<file path="config.mk">
export PLATFORM = ihp-sg13g2
export DESIGN_NAME = sample_run_sequencer
export DESIGN_NICKNAME = d
export VERILOG_FILES = /design/src/rtl/sample_run_sequencer.sv
export SDC_FILE = /design/constraint.sdc
export NUM_CORES = 1
export LEC_CHECK = 0
export BUFFER_PORTS_ARGS = -buffer_cell sg13g2_buf_4
export CAP_MARGIN = 20
export CORE_MARGIN = 30
export CORE_UTILIZATION = 45
export CTS_CLUSTER_DIAMETER = 150
export DETAILED_ROUTE_END_ITERATION = 12
export GPL_ROUTABILITY_DRIVEN = 0
export GPL_TIMING_DRIVEN = 0
export PLACE_DENSITY = 0.62
export SYNTH_ARGS = -nofsm -noshare
export SYNTH_HDL_FRONTEND = slang
export SYNTH_SLANG_ARGS = --single-unit
</file>
<file path="constraint.sdc">
create_clock -name clk -period 2 [get_ports clk]
set_input_delay 0.3 -clock clk [delete_from_list [all_inputs] [get_ports clk]]
set_output_delay 0.3 -clock clk [all_outputs]
set_load 0.03 [all_outputs]
</file>
<file path="src/rtl/sample_run_sequencer.sv">
// ---------------------------------------------------------------------------
// sample_run_sequencer
//
// Run-level scheduler for a batch of annealing samples. For each sample it
// triggers the row accumulation controller, keeps row addressing enabled
// while the array is swept a programmed number of times, requests a stop and
// then waits for the Hamiltonian calculator to finish. It reports a
// per-sample result strobe, a batch-end pulse and sticky abort / watchdog
// flags.
//
// Ports:
//   clk               in   clock
//   reset             in   asynchronous active-high reset
//   start             in   batch start pulse, honoured only when idle
//   abort             in   terminate the running batch (level, per cycle)
//   num_samples       in   samples per batch, latched on accepted start
//   sweeps_per_sample in   array passes per sample, 0 behaves as 1
//   array_done        in   pulse at the end of the last row of a sweep
//   cal_done          in   pulse when the Hamiltonian is available
//   sample_trig       out  one-cycle sample start
//   stop              out  one-cycle stop request
//   address_enable    out  row addressing enable
//   result_valid      out  Hamiltonian for sample_idx is valid
//   sample_idx        out  0-based index of the current sample
//   busy              out  high whenever not idle
//   done              out  one-cycle batch-end pulse
//   aborted           out  sticky: last batch ended by abort or timeout
//   timeout_err       out  sticky: watchdog fired
//   state             out  debug view of the current state
//
// Every output is decoded from registered state or a registered flag, so
// there is no combinational path from any input to any output.
// ---------------------------------------------------------------------------
module sample_run_sequencer #(
   parameter int SAMPLE_W  = 16,
   parameter int SWEEP_W   = 8,
   parameter int TIMEOUT_W = 12
) (
   input  logic                clk,
   input  logic                reset,
   input  logic                start,
   input  logic                abort,
   input  logic [SAMPLE_W-1:0] num_samples,
   input  logic [SWEEP_W-1:0]  sweeps_per_sample,
   input  logic                array_done,
   input  logic                cal_done,
   output logic                sample_trig,
   output logic                stop,
   output logic                address_enable,
   output logic                result_valid,
   output logic [SAMPLE_W-1:0] sample_idx,
   output logic                busy,
   output logic                done,
   output logic                aborted,
   output logic                timeout_err,
   output logic [2:0]          state
);

   typedef enum logic [2:0] {
      ST_IDLE     = 3'd0,
      ST_TRIG     = 3'd1,
      ST_SWEEP    = 3'd2,
      ST_STOP_REQ = 3'd3,
      ST_WAIT_CAL = 3'd4,
      ST_NEXT     = 3'd5,
      ST_ABORT    = 3'd6,
      ST_DONE     = 3'd7
   } state_t;

   localparam logic [SAMPLE_W-1:0]  SAMPLE_ONE = {{(SAMPLE_W-1){1'b0}}, 1'b1};
   localparam logic [SWEEP_W-1:0]   SWEEP_ONE  = {{(SWEEP_W-1){1'b0}}, 1'b1};
   localparam logic [TIMEOUT_W-1:0] WD_ONE     = {{(TIMEOUT_W-1){1'b0}}, 1'b1};
   // The watchdog counter starts at 0 on state entry, so reaching limit-1
   // means the limit (2^TIMEOUT_W-1) cycles have been spent in the state.
   localparam logic [TIMEOUT_W-1:0] WD_LAST    = {{(TIMEOUT_W-1){1'b1}}, 1'b0};

   state_t                state_q,       state_d;
   logic [SAMPLE_W-1:0]   sample_idx_q,  sample_idx_d;
   logic [SAMPLE_W-1:0]   num_samples_q, num_samples_d;
   logic [SWEEP_W-1:0]    sweeps_q,      sweeps_d;
   logic [SWEEP_W-1:0]    sweep_cnt_q,   sweep_cnt_d;
   logic [TIMEOUT_W-1:0]  wd_q,          wd_d;
   logic                  aborted_q,     aborted_d;
   logic                  timeout_q,     timeout_d;
   logic                  wd_fire_s;

   assign wd_fire_s = (wd_q == WD_LAST);

   // State and counter registers.
   always_ff @(posedge clk or posedge reset) begin
      if (reset) begin
         state_q       <= ST_IDLE;
         sample_idx_q  <= '0;
         num_samples_q <= '0;
         sweeps_q      <= '0;
         sweep_cnt_q   <= '0;
         wd_q          <= '0;
         aborted_q     <= 1'b0;
         timeout_q     <= 1'b0;
      end else begin
         state_q       <= state_d;
         sample_idx_q  <= sample_idx_d;
         num_samples_q <= num_samples_d;
         sweeps_q      <= sweeps_d;
         sweep_cnt_q   <= sweep_cnt_d;
         wd_q          <= wd_d;
         aborted_q     <= aborted_d;
         timeout_q     <= timeout_d;
      end
   end

   // Next-state, counter and sticky-flag logic.
   always_comb begin
      state_d       = state_q;
      sample_idx_d  = sample_idx_q;
      num_samples_d = num_samples_q;
      sweeps_d      = sweeps_q;
      sweep_cnt_d   = sweep_cnt_q;
      wd_d          = '0;            // clears on every state change by default
      aborted_d     = aborted_q;
      timeout_d     = timeout_q;

      case (state_q)
         ST_IDLE: begin
            if (start) begin
               num_samples_d = num_samples;
               sweeps_d      = (sweeps_per_sample == '0) ? SWEEP_ONE : sweeps_per_sample;
               sample_idx_d  = '0;
               aborted_d     = 1'b0;
               timeout_d     = 1'b0;
               state_d       = (num_samples == '0) ? ST_DONE : ST_TRIG;
            end else begin
               state_d = ST_IDLE;
            end
         end
         ST_TRIG: begin
            if (abort) begin
               state_d = ST_ABORT;
            end else begin
               sweep_cnt_d = '0;
               state_d     = ST_SWEEP;
            end
         end
         ST_SWEEP: begin
            if (abort) begin
               state_d = ST_ABORT;
            end else if (wd_fire_s) begin
               timeout_d = 1'b1;
               state_d   = ST_ABORT;
            end else if (array_done) begin
               // watchdog restarts on every completed sweep (wd_d default)
               if (sweep_cnt_q == (sweeps_q - SWEEP_ONE)) begin
                  state_d = ST_STOP_REQ;
               end else begin
                  sweep_cnt_d = sweep_cnt_q + SWEEP_ONE;
               end
            end else begin
               wd_d = wd_q + WD_ONE;
            end
         end
         ST_STOP_REQ: begin
            if (abort) begin
               state_d = ST_ABORT;
            end else begin
               state_d = ST_WAIT_CAL;
            end
         end
         ST_WAIT_CAL: begin
            if (abort) begin
               state_d = ST_ABORT;
            end else if (wd_fire_s) begin
               timeout_d = 1'b1;
               state_d   = ST_ABORT;
            end else if (cal_done) begin
               state_d = ST_NEXT;
            end else begin
               wd_d = wd_q + WD_ONE;
            end
         end
         ST_NEXT: begin
            if (abort) begin
               state_d = ST_ABORT;
            end else if (sample_idx_q == (num_samples_q - SAMPLE_ONE)) begin
               state_d = ST_DONE;
            end else begin
               sample_idx_d = sample_idx_q + SAMPLE_ONE;
               state_d      = ST_TRIG;
            end
         end
         ST_ABORT: begin
            state_d = ST_DONE;
         end
         ST_DONE: begin
            state_d = ST_IDLE;
         end
         default: begin
            state_d = ST_IDLE;
         end
      endcase

      // Any way into ABORT (request or watchdog) marks the batch as aborted.
      if ((state_d == ST_ABORT) && (state_q != ST_ABORT)) begin
         aborted_d = 1'b1;
      end else begin
         aborted_d = aborted_d;
      end
   end

   assign sample_trig    = (state_q == ST_TRIG);
   assign stop           = (state_q == ST_STOP_REQ) || (state_q == ST_ABORT);
   assign address_enable = (state_q == ST_TRIG)     || (state_q == ST_SWEEP) ||
                           (state_q == ST_STOP_REQ) || (state_q == ST_WAIT_CAL) ||
                           (state_q == ST_NEXT);
   // NEXT is only reachable from WAIT_CAL on cal_done, so it marks a result.
   assign result_valid   = (state_q == ST_NEXT);
   assign sample_idx     = sample_idx_q;
   assign busy           = (state_q != ST_IDLE);
   assign done           = (state_q == ST_DONE);
   assign aborted        = aborted_q;
   assign timeout_err    = timeout_q;
   assign state          = state_q;

endmodule

</file>
<file path="ihp-sg13g2_excerpts/config.mk">
# Some lines of ihp-sg13g2/config.mk
# The design's config.mk overrides what is set with ?=.
export DONT_USE_CELLS += \
sg13g2_lgcp_1 \
sg13g2_sighold \
sg13g2_slgcp_1 \
sg13g2_dfrbp_2
export CORE_MARGIN ?= 17.5
export PLACE_DENSITY ?= 0.65
export MIN_ROUTING_LAYER    ?= Metal2
export MAX_ROUTING_LAYER    ?= Metal5
</file>
<file path="ihp-sg13g2_excerpts/tech.lef">
# Some lines of ihp-sg13g2/lef/sg13g2_tech.lef
LAYER Metal2
  TYPE ROUTING ;
  DIRECTION VERTICAL ;
  PITCH 0.48 ;
  WIDTH 0.20 ;
END Metal2
LAYER Metal3
  TYPE ROUTING ;
  DIRECTION HORIZONTAL ;
  PITCH 0.42 ;
  WIDTH 0.20 ;
END Metal3
LAYER Metal4
  TYPE ROUTING ;
  DIRECTION VERTICAL ;
  PITCH 0.48 ;
  WIDTH 0.20 ;
END Metal4
LAYER Metal5
  TYPE ROUTING ;
  DIRECTION HORIZONTAL ;
  PITCH 0.42 ;
  WIDTH 0.20 ;
END Metal5
# Some lines of ihp-sg13g2/lef/sg13g2_stdcell.lef
SITE CoreSite
  CLASS CORE ;
  SIZE 0.48 BY 3.78 ;
END CoreSite
</file>
<file path="ihp-sg13g2_excerpts/setRC.tcl">
# Some lines of ihp-sg13g2/setRC.tcl
# kohm/um and pF/um, for estimates until the routed wires are extracted.
set_layer_rc -layer Metal2 -resistance 2.53519E-03 -capacitance 1.69121E-04
set_layer_rc -layer Metal3 -resistance 1.54329E-03 -capacitance 1.82832E-04
set_layer_rc -layer Metal4 -resistance 6.31424E-04 -capacitance 1.66454E-04
set_layer_rc -layer Metal5 -resistance 6.84051E-04 -capacitance 8.57431E-05
set_wire_rc -signal -resistance 2.07259E-03 -capacitance 1.73072E-04
set_wire_rc -clock -resistance 2.48603E-03 -capacitance 1.44812E-04
</file>
<file path="ihp-sg13g2_excerpts/cells.lib">
/* Parts of the Liberty data used for synthesis and timing (excerpt, values as in the source). It
   holds, for a selection of cell families, the type with the most instances after synthesis of the
   first run. It also covers part of the worst setup path after layout of the first run. Delay
   tables are given for some arcs of that path, cut to the rows and columns near its slews and
   loads. The other tables are samples, cut to their first index points. Other cells, attributes and
   tables are omitted. */
/* ihp-sg13g2/lib/sg13g2_stdcell_typ_1p20V_25C.lib */
library (sg13g2_stdcell_typ_1p20V_25C) {
  delay_model : table_lookup;
  capacitive_load_unit (1,pf);
  leakage_power_unit : "1pW";
  time_unit : "1ns";
  voltage_unit : "1V";
  input_threshold_pct_fall : 50;
  input_threshold_pct_rise : 50;
  nom_temperature : 25;
  nom_voltage : 1.2;
  output_threshold_pct_fall : 50;
  output_threshold_pct_rise : 50;
  slew_lower_threshold_pct_fall : 20;
  slew_lower_threshold_pct_rise : 20;
  slew_upper_threshold_pct_fall : 80;
  slew_upper_threshold_pct_rise : 80;
  operating_conditions (sg13g2_stdcell_typ_1p20V_25C) {
    process : 1;
    temperature : 25;
    voltage : 1.2;
  }
  lu_table_template (TIMING_DELAY_7x7ds1) {
    variable_1 : input_net_transition;
    variable_2 : total_output_net_capacitance;
  }
  power_lut_template (passive_POWER_7x1ds1) {
    variable_1 : input_transition_time;
  }
  cell (sg13g2_buf_1) {
    area : 7.2576;
    pin (X) {
      direction : "output";
      function : "A";
      max_capacitance : 0.3;
      timing () {
        related_pin : "A";
        timing_sense : positive_unate;
        timing_type : combinational;
        cell_rise (TIMING_DELAY_7x7ds1) {
          index_1 ("0.0186, 0.0966, 0.174, 0.3294");
          index_2 ("0.001, 0.0234, 0.039, 0.0648");
          values ( \
            "0.0497009, 0.115315, 0.158891, 0.230819", \
            "0.0829743, 0.149228, 0.192875, 0.26469", \
            "0.103788, 0.170779, 0.214343, 0.286279", \
            "0.132908, 0.202704, 0.246186, 0.317797" \
          );
        }
      }
    }
    pin (A) {
      direction : "input";
      capacitance : 0.00226339;
    }
  }
  cell (sg13g2_buf_4) {
    area : 14.5152;
    pin (X) {
      direction : "output";
      function : "A";
      max_capacitance : 1.2;
      timing () {
        related_pin : "A";
        timing_sense : positive_unate;
        timing_type : combinational;
        cell_rise (TIMING_DELAY_7x7ds1) {
          index_1 ("0.0186, 0.0966, 0.174");
          index_2 ("0.001, 0.0936");
          values ( \
            "0.0708627, 0.146472", \
            "0.112562, 0.189354", \
            "0.142069, 0.221334" \
          );
        }
      }
    }
    pin (A) {
      direction : "input";
      capacitance : 0.00370215;
    }
  }
  cell (sg13g2_dfrbpq_1) {
    area : 48.9888;
    cell_leakage_power : 510.516;
    pin (Q) {
      direction : "output";
      function : "IQ";
      max_capacitance : 0.3;
      timing () {
        related_pin : "CLK";
        timing_sense : non_unate;
        timing_type : rising_edge;
        cell_rise (TIMING_DELAY_7x7ds1) {
          index_1 ("0.0186, 0.0966");
          index_2 ("0.001, 0.0234");
          values ( \
            "0.156312, 0.221556", \
            "0.193883, 0.259702" \
          );
        }
      }
    }
    pin (CLK) {
      direction : "input";
      capacitance : 0.00276968;
      internal_power () {
        rise_power (passive_POWER_7x1ds1) {
          index_1 ("0.0186, 0.0966");
          values ( \
            "0.0110468, 0.0106605" \
          );
        }
      }
    }
    pin (D) {
      direction : "input";
      capacitance : 0.00141962;
    }
    pin (RESET_B) {
      direction : "input";
      capacitance : 0.00508666;
    }
    ff (IQ,IQN) {
      clear : "RESET_B'";
      clocked_on : "CLK";
      next_state : "D";
    }
  }
  cell (sg13g2_nand3_1) {
    area : 9.072;
    cell_leakage_power : 87.1848;
    pin (Y) {
      direction : "output";
      function : "!(A*B*C)";
      max_capacitance : 0.3;
    }
    pin (A) {
      direction : "input";
      capacitance : 0.00287977;
    }
    pin (B) {
      direction : "input";
      capacitance : 0.00300949;
    }
    pin (C) {
      direction : "input";
      capacitance : 0.00297917;
    }
  }
  cell (sg13g2_nor2_1) {
    area : 7.2576;
    cell_leakage_power : 82.9235;
    pin (Y) {
      direction : "output";
      function : "!(A+B)";
      max_capacitance : 0.3;
      timing () {
        related_pin : "B";
        timing_sense : negative_unate;
        timing_type : combinational;
        cell_rise (TIMING_DELAY_7x7ds1) {
          index_1 ("0.0186, 0.0966");
          index_2 ("0.001, 0.0234");
          values ( \
            "0.0354437, 0.167884", \
            "0.0583183, 0.203188" \
          );
        }
      }
    }
    pin (A) {
      direction : "input";
      capacitance : 0.00304068;
    }
    pin (B) {
      direction : "input";
      capacitance : 0.00291906;
    }
  }
  cell (sg13g2_o21ai_1) {
    area : 9.072;
    cell_leakage_power : 126.64;
    pin (Y) {
      direction : "output";
      function : "!((A1+A2)*B1)";
      max_capacitance : 0.3;
    }
    pin (A1) {
      direction : "input";
      capacitance : 0.00337155;
    }
    pin (A2) {
      direction : "input";
      capacitance : 0.0033406;
    }
    pin (B1) {
      direction : "input";
      capacitance : 0.00320963;
    }
  }
  cell (sg13g2_xnor2_1) {
    area : 14.5152;
    pin (Y) {
      direction : "output";
      function : "!(A^B)";
      max_capacitance : 0.3;
      timing () {
        related_pin : "B";
        timing_sense : non_unate;
        timing_type : combinational;
        cell_fall (TIMING_DELAY_7x7ds1) {
          index_1 ("0.0966, 0.174");
          index_2 ("0.001, 0.0234, 0.039");
          values ( \
            "0.0675306, 0.173567, 0.238452", \
            "0.0833229, 0.204682, 0.272579" \
          );
        }
      }
    }
    pin (A) {
      direction : "input";
      capacitance : 0.00562179;
    }
    pin (B) {
      direction : "input";
      capacitance : 0.00508831;
    }
  }
}
</file>
# Cells and area after synthesis of the first run, for the excerpt's cell types
[synth_cells_by_type] lib_cell="dfrbpq_1" n=65 area_um2=3184.3
[synth_cells_by_type] lib_cell="nor2_1" n=48 area_um2=348.4
[synth_cells_by_type] lib_cell="o21ai_1" n=36 area_um2=326.6
[synth_cells_by_type] lib_cell="nand3_1" n=33 area_um2=299.4
[synth_cells_by_type] lib_cell="xnor2_1" n=21 area_um2=304.8
[synth_cells_by_type] lib_cell="buf_1" n=20 area_um2=145.2
[synth_cells_by_type] lib_cell="buf_4" n=3 area_um2=43.5
[synth_cells_by_type] lib_cell="types not in the excerpt (27)" n=230 area_um2=2632.7
[synth_cells_by_type] lib_cell="total" n=456 area_um2=7284.8

# Worst setup path after layout of the first run, arc by arc
# Loads are pin plus wire capacitance. Wire resistance can move a delay away from a plain table lookup.
[layout_path_start] path_kind="register to output" launch_clock_arrival_ns=0.3270
[layout_arcs] lib_cell="dfrbpq_1" arc="CLK to Q" edges="rise to rise" wire_delay_in_ns=0.0000 input_transition_ns=0.0319 load_pF=0.0073 cell_delay_ns=0.1810 out_arrival_ns=0.5080
[layout_arcs] lib_cell="buf_1" arc="A to X" edges="rise to rise" wire_delay_in_ns=0.0000 input_transition_ns=0.0398 load_pF=0.0315 cell_delay_ns=0.1469 out_arrival_ns=0.6549
[layout_arcs] lib_cell="buf_1" arc="A to X" edges="rise to rise" wire_delay_in_ns=0.0004 input_transition_ns=0.1339 load_pF=0.0107 cell_delay_ns=0.1219 out_arrival_ns=0.7773
[layout_arcs] lib_cell="buf_1" arc="A to X" edges="rise to rise" wire_delay_in_ns=0.0001 input_transition_ns=0.0548 load_pF=0.0368 cell_delay_ns=0.1682 out_arrival_ns=0.9456
[layout_arcs] lib_cell="buf_1" arc="A to X" edges="rise to rise" wire_delay_in_ns=0.0006 input_transition_ns=0.1553 load_pF=0.0153 cell_delay_ns=0.1413 out_arrival_ns=1.0874
[layout_arcs] lib_cell="buf_1" arc="A to X" edges="rise to rise" wire_delay_in_ns=0.0001 input_transition_ns=0.0724 load_pF=0.0369 cell_delay_ns=0.1764 out_arrival_ns=1.2638
[layout_arcs] lib_cell="xnor2_1" arc="B to Y" edges="rise to fall" wire_delay_in_ns=0.0003 input_transition_ns=0.1558 load_pF=0.0038 cell_delay_ns=0.0942 out_arrival_ns=1.3583
[layout_arcs] lib_cell="nor2_1" arc="B to Y" edges="fall to rise" wire_delay_in_ns=0.0000 input_transition_ns=0.0576 load_pF=0.0053 cell_delay_ns=0.0736 out_arrival_ns=1.4319
[layout_arcs] lib_cell="buf_4" arc="A to X" edges="rise to rise" wire_delay_in_ns=0.0001 input_transition_ns=0.0689 load_pF=0.0351 cell_delay_ns=0.1254 out_arrival_ns=1.5574
[layout_capture] t_arrival_ns=1.5583 required_ns=1.7000 slack_ns=0.1417

==> results of run 1 <==
[metal layers]
layer   up-vias  wire length [µm]  track usage
Metal1     1857                 -            -
Metal2     1683              8440        0.155
Metal3       66              6790       0.0943
Metal4        0               397            0
Metal5        -                 0            0
[what timing repair did]
action                     in CTS  in global routing
gates resized for setup         2                  5
setup endpoints to repair      21                 23
setup buffers                   2                  6
pin swaps                       1                  3
[cells by family (layout without fill, tap and decap cells)]
group,Yosys count,after routing
mux,28,28
buf+inv,47,169
xor+xnor,40,40
compound gates,66,66
flops,65,65
simple gates,210,210
[flip-flops by register name, indices dropped and copies added (netlist names)]
name	cells
aborted	1
num_samples_q	16
sample_idx	16
state	3
sweep_cnt_q	8
sweeps_q	8
timeout_err	1
wd_q	12
[metrics by stage]
| stage | setup WS [ps] | power, mW | setup TNS, ps | cell area (µm²) |
|---|---|---|---|---|
| finish | 142 | 5.27 | 0 | 8850 |
| global route | 18.4 | 5.55 | 0 | 8850 |
| CTS | 24.4 | 5.29 | 0 | 8770 |
| detailed placement | -119 | 4.24 | -1590 | 8280 |
| global placement | -188 | 4.16 | -10630 | 8080 |
| floorplan | 352 | 3.70 | 0 | 7280 |
[cell type report]
| cell class | instances | area, µm² |
|---|---|---|
| plain buffers | 28 | 328 |
| clock buffers | 17 | 392 |
| clock inverters | 15 | 81.6 |
| fillers | 874 | 6960 |
| inverters | 19 | 105 |
| multi-input cells | 344 | 3680 |
| flip-flops and latches | 65 | 3180 |
| repair buffers | 90 | 1080 |
[synth_stat cells, types with 4 or more instances]
cell type	n	area [µm²]
mux2_2	5	99.8
a21o_1	4	50.8
mux2_1	23	417
buf_8	4	94.3
xor2_1	19	276
nand4_1	8	87.1
nand2b_1	17	154
nor2b_1	8	72.6
a21oi_1	19	172
nor4_1	13	142
nor3_1	14	127
nor2_1	48	348
and2_1	8	72.6
a221oi_1	6	87.1
dfrbpq_1	65	3180
or3_1	5	63.5
nand3b_1	10	127
nand2_1	33	240
o21ai_1	36	327
nand3_1	33	299
xnor2_1	21	305
buf_1	20	145
inv_1	19	103
[worst max-delay path, delay by kind of cell (launching register included)]
kind / cells / cell delay, ps
DFF: 1 / 180
buffers and inverters: 6 / 890
xor gates and xnor gates: 1 / 90
and+or+nand+nor: 1 / 70
[worst min path at each step]
| stage | from | endpoint | slack (ps) |
|---|---|---|---|
| 2_1_floorplan | sweep_cnt_q[7] | sweep_cnt_q[7] | 280 |
| 6_report | sweeps_per_sample[4] | sweeps_q[4] | 130 |
| 4_1_cts | sweeps_per_sample[4] | sweeps_q[4] | 110 |
| 5_1_grt | sweeps_per_sample[4] | sweeps_q[4] | 90 |
| 3_5_place_dp | aborted | aborted | 280 |
| 3_3_place_gp | aborted | aborted | 290 |
[power by group through the flow]
stage               registers (mW)  logic, mW  clock network (mW)
detailed placement            2.52       1.73                   0
finish                        2.50       1.74                1.03
CTS                           2.50       1.74                1.05
floorplan                     2.52       1.18                   0
global route                  2.53       1.92                1.10
global placement              2.52       1.65                   0
==> impl_results.md, run 1 <==
- Outcome: finished with violations
- Failing checks: max-fanout violations
- Yosys reg bits: 65
- CP Cell Sequence: buf_1 -> buf_1 -> buf_1 -> buf_1 -> buf_1 -> xnor2_1 -> nor2_1 -> buf_4
- Most used cell, CP: buf_1
- Internal power: approximately 3.7 mW
- Tap cell count: 0
- R2R setup slack: roughly 180 ps
- Largest family of logic cells by synthesized area: simple AND/OR/NAND/NOR gates
- Seq/Total Area, Yosys: 0.437
- Slew at the pin closest to its max-slew limit: around 470 ps
- Max-fanout violation count: 1
- Worst-path fanout max: 8
- Power per cell area: around 600 nW/µm²
- Tcrit/Tclk final: 0.929
- Commonest non-fill, non-tap cell in the layout: dfrbpq_1
- N_diodes: 0
- XOR/XNOR Fraction of Synth Area: 0.0797
- Clock tree root buffer cell: buf_4
- Final setup viols: 0
- Hold Path Stages: 3
- DP HPWL: about 12 mm
- IO buf count: 55
- Pin count of the biggest net entering global routing: 17
- F_max: 0.538 GHz
- CTS sink cnt: 65
- Count of different cell masters after synthesis: 34
- DRC viols: 0
- Worst R2R Start: state[2]
- Hold-fix buffers, CTS: 0
- Die width: 187 µm
- RR Endpoint: sample_idx[14]
- Finished Layout Cells: slightly below 600
- Core Area: approximately 16000 µm²
- DR WL/cell: roughly 27 µm
- Vias: about 3600
- Global-route wire length before repair: 24.6 mm
- Total grt overflow: 0
- CTS tree: done
- Combinational share of power: 0.331
- CP required: roughly 1700 ps
- H-tree Lvls: 4
- Simple-Gate Fraction of Synth Area: 0.264
- CP Launch Type: flop
- Vias in the first global route: 3663
- Synthesized area per cell: 16.0 µm²
- Row Count: 33
- Clock transition at path regs: ~30 ps
- CP Capture Point: stop
- Critical path's slowest cell: dfrbpq_1
- Kind of critical path: flop to primary output
- Final hold violation count: 0
- Nets: 595
- CP peak stage delay: 180 ps
- Most frequent cells in the layout: dfrbpq_1, buf_4, buf_1
- I/O pins: 57
- Placed Instances: 538
- Util after Layout: 0.560
- DRT iter0 DRCs: roughly 150
- Die ar.: ~35000 µm²
- Pleak: 488 nW
- Min Tclk post-route: about 1900 ps
- Synthesized area: around 7300 µm²
- Fin Clk Skew: 7.58 ps
- Rel. slew slack: 0.814
- All-Layer GR Usage: 0.0607
- Clock Tree Buf Depth: 2
- Fraction of synthesized area in multiplexers: 0.0710
- DIE HEIGHT: between 150 and 200 µm
- Wirelength, routed: 15.6 mm
- Post-synth net total: around 500
- Cts bufs inserted: 17
- Worst EP arrival: about 1600 ps
- Clock power frac: 0.195
- NetSw: about 1.5 mW
- Unrepaired setup endpoints after global routing: no
- Sequential Power Share: 0.474
- Cells after Synth: between 400 and 500
- Worst setup path startpoint: state[0]
- WHS: approximately 130 ps
- Worst Setup End Kind: primary output
- Peak supply drop: 9530 µV
- R2R depth: 9
- Compound-gate portion of the synthesized area: 0.0894
- Antenna viol nets, final: 0
- Top_reg_cell synth: dfrbpq_1
- Worst-Skew Late Latency: ~330 ps
- Max-Cap Viols: 0
- Drt pass-1 iters: 4
- Fraction of layout cells with a size suffix above 1: 0.170
- P&R area growth vs syn: 21.4%
- Synth Warn #: 1
- Hold Path Class: primary input to flop
- Initial Util: 0.461
- Drt via density: just over 6
- Antenna violations before repair: 0
- Switching Share: 0.291
- Max Slew Vio Count: 0
No activity file was read; power rests on OpenSTA's default activity.
==> inputs of run 2 (changes only) <==
--- a/config.mk
+++ b/config.mk
@@ -14,6 +14,7 @@
 export GPL_ROUTABILITY_DRIVEN = 0
 export GPL_TIMING_DRIVEN = 0
 export PLACE_DENSITY = 0.62
+export RECOVER_POWER = 25
 export SYNTH_ARGS = -nofsm -noshare
 export SYNTH_HDL_FRONTEND = slang
 export SYNTH_SLANG_ARGS = --single-unit
==> impl_results.md, run 2 (synthesis results as in run 1) <==
- R2R setup slack: 180 ps (about the same)
- Clock Tree Buf Depth: 2 (unchanged)
- Worst EP arrival: 1560 ps (about the same)
- Fin Clk Skew: 7.58 ps (-0.00558 ps)
- Unrepaired setup endpoints after global routing: no
- Commonest non-fill, non-tap cell in the layout: dfrbpq_1
- IO buf count: 55 (unchanged)
- Hold-fix buffers, CTS: 0 (unchanged)
- Worst-Skew Late Latency: 330 ps (about the same)
- DP HPWL: 12.5 mm (unchanged)
- Max-Cap Viols: 0 (unchanged)
- Worst Setup End Kind: primary output
- Hold Path Sink: sweeps_q[4]
- Fraction of layout cells with a size suffix above 1: 0.168 (-0.00173)
- Nets: 595 (unchanged)
- Final hold violation count: 0 (unchanged)
- Final setup viols: 0 (unchanged)
- Worst R2R Start: num_samples_q[1]
- R2R depth: 13 (+4)
- Util after Layout: 0.560 (unchanged)
- N_diodes: 0 (unchanged)
- Fin worst setup slack: 139 ps (-2.89 ps)
- Min Tclk post-route: 1860 ps (+2.89 ps)
- Uppermost layer routed: Metal4
- Kind of critical path: flop to primary output
- Max Slew Vio Count: 0 (unchanged)
- Pre-CTS setup slack: -119 ps (unchanged)
- Max-fanout violation count: 1 (unchanged)
- Peak supply drop: 9530 µV (about the same)
- Post-Route Setup TNS: 0 ps (unchanged)
- DRC viols: 0 (unchanged)
- Die width: 187 µm (unchanged)
- Vias: 3617 (+0.31%)
- Clock transition at path regs: 30 ps (about the same)
- Wirelength, routed: 15.6 mm (unchanged)
- P&R area growth vs syn: 21.4% (unchanged)
- Slew at the pin closest to its max-slew limit: 465 ps (-0.000238 ps)
- WHS: 126 ps (-0.0340 ps)
- Core Area: 15800 µm² (unchanged)
- DRT iter0 DRCs: 157 (+1.9%)
- Total grt overflow: 0 (unchanged)
- Metal2 wire length: 8.42 mm (-0.30%)
- Die ar.: 35100 µm² (unchanged)
- Drt pass-1 iters: 4 (unchanged)
- Power per cell area: 595 nW/µm² (about the same)
- Antenna violations before repair: 0 (unchanged)
- Global-route wire length before repair: 24.6 mm (unchanged)
- Worst-path fanout max: 8 (unchanged)
- Failing checks: max-fanout violations
- Placed Instances: 538 (unchanged)
- I/O pins: 57 (unchanged)
- Tcrit/Tclk final: 0.931 (+0.00144)
- Rel. slew slack: 0.814 (unchanged)
- Initial Util: 0.461 (unchanged)
- CP Launch Type: flop
- Row Count: 33 (unchanged)
- Pleak: 488 nW (about the same)
- Hold path start: sweeps_per_sample[4]
- Drt via density: 6.26 (+0.31%)
- CP required: 1700 ps (about the same)
- Pin count of the biggest net entering global routing: 17 (unchanged)
- Antenna viol nets, final: 0 (unchanged)
- Hold Path Stages: 3 (unchanged)
- Outcome: finished with violations
- Finished Layout Cells: 578 (unchanged)
- CTS tree: done
- Most frequent cells in the layout: dfrbpq_1, buf_4, buf_1
- Metal4 wire length: 416 µm (+4.8%)
- All-Layer GR Usage: 0.0607 (unchanged)
- Tot Pwr: 5.27 mW (about the same)
- DR WL/cell: 27.0 µm (unchanged)
- Hold Path Class: primary input to flop
- Post-Place Cell Area: 8280 µm² (unchanged)
- RR Endpoint: sample_idx[1]
- Tap cell count: 0 (unchanged)
- F_max: 0.537 GHz (-0.15%)
- Vias in the first global route: 3663 (unchanged)
- DIE HEIGHT: 187 µm (unchanged)
- Final Cell Area: 8850 µm² (unchanged)
- Metal3 wire len: 6.80 mm (about the same)
- H-tree Lvls: 4 (unchanged)
- Clock tree root buffer cell: buf_4
- Cts bufs inserted: 17 (unchanged)
- CTS sink cnt: 65 (unchanged)
==> run 2: worst max path at each step <==
stage	start	endpoint	cells past startpoint	slack, ps
after floorplan	reset	aborted	1	350
after global placement	reset	sweeps_q[6]	2	-190
after detailed placement	state[1]	num_samples_q[1]	10	-120
after CTS	state[1]	num_samples_q[15]	10	20
after global routing	num_samples_q[1]	sample_idx[1]	13	20
final	state[0]	stop	8	140
==> run 2: area by class of cell <==
class / count / area, µm²
Inverter: 19 / 105
Sequential cell: 65 / 3180
Clock buffer: 17 / 392
Buffer: 28 / 328
Timing Repair Buffer: 90 / 1080
Clock inverter: 15 / 81.6
Multi-Input combinational cell: 344 / 3680
Fill cell: 874 / 6960
==> run 2: metal layers <==
metal	global-route usage	up-vias
Metal1	-	1858
Metal2	0.155	1691
Metal3	0.0943	68
Metal4	0	0
Metal5	0	-
==> run 2: critical path, stage by stage (launching register included) <==
cell	delay, ps
dfrbpq_1	180
buf_1	150
buf_1	120
buf_1	170
buf_1	140
buf_1	180
xnor2_1	90
nor2_1	70
buf_4	130
==> run 2: power by group <==
group | switching [mW] | total [mW] | internal, mW
Clock | 0.405 | 1.03 | 0.625
Combinational | 0.895 | 1.74 | 0.846
Sequential | 0.234 | 2.50 | 2.26
==> run 2: timing repair <==
| action | in CTS | in global routing |
|---|---|---|
| endpoints found under the setup margin | 21 | 23 |
| resized for setup | 2 | 5 |
| setup buffers | 2 | 6 |
| pin swaps | 1 | 3 |
| hold endpoints to repair | 0 | 0 |
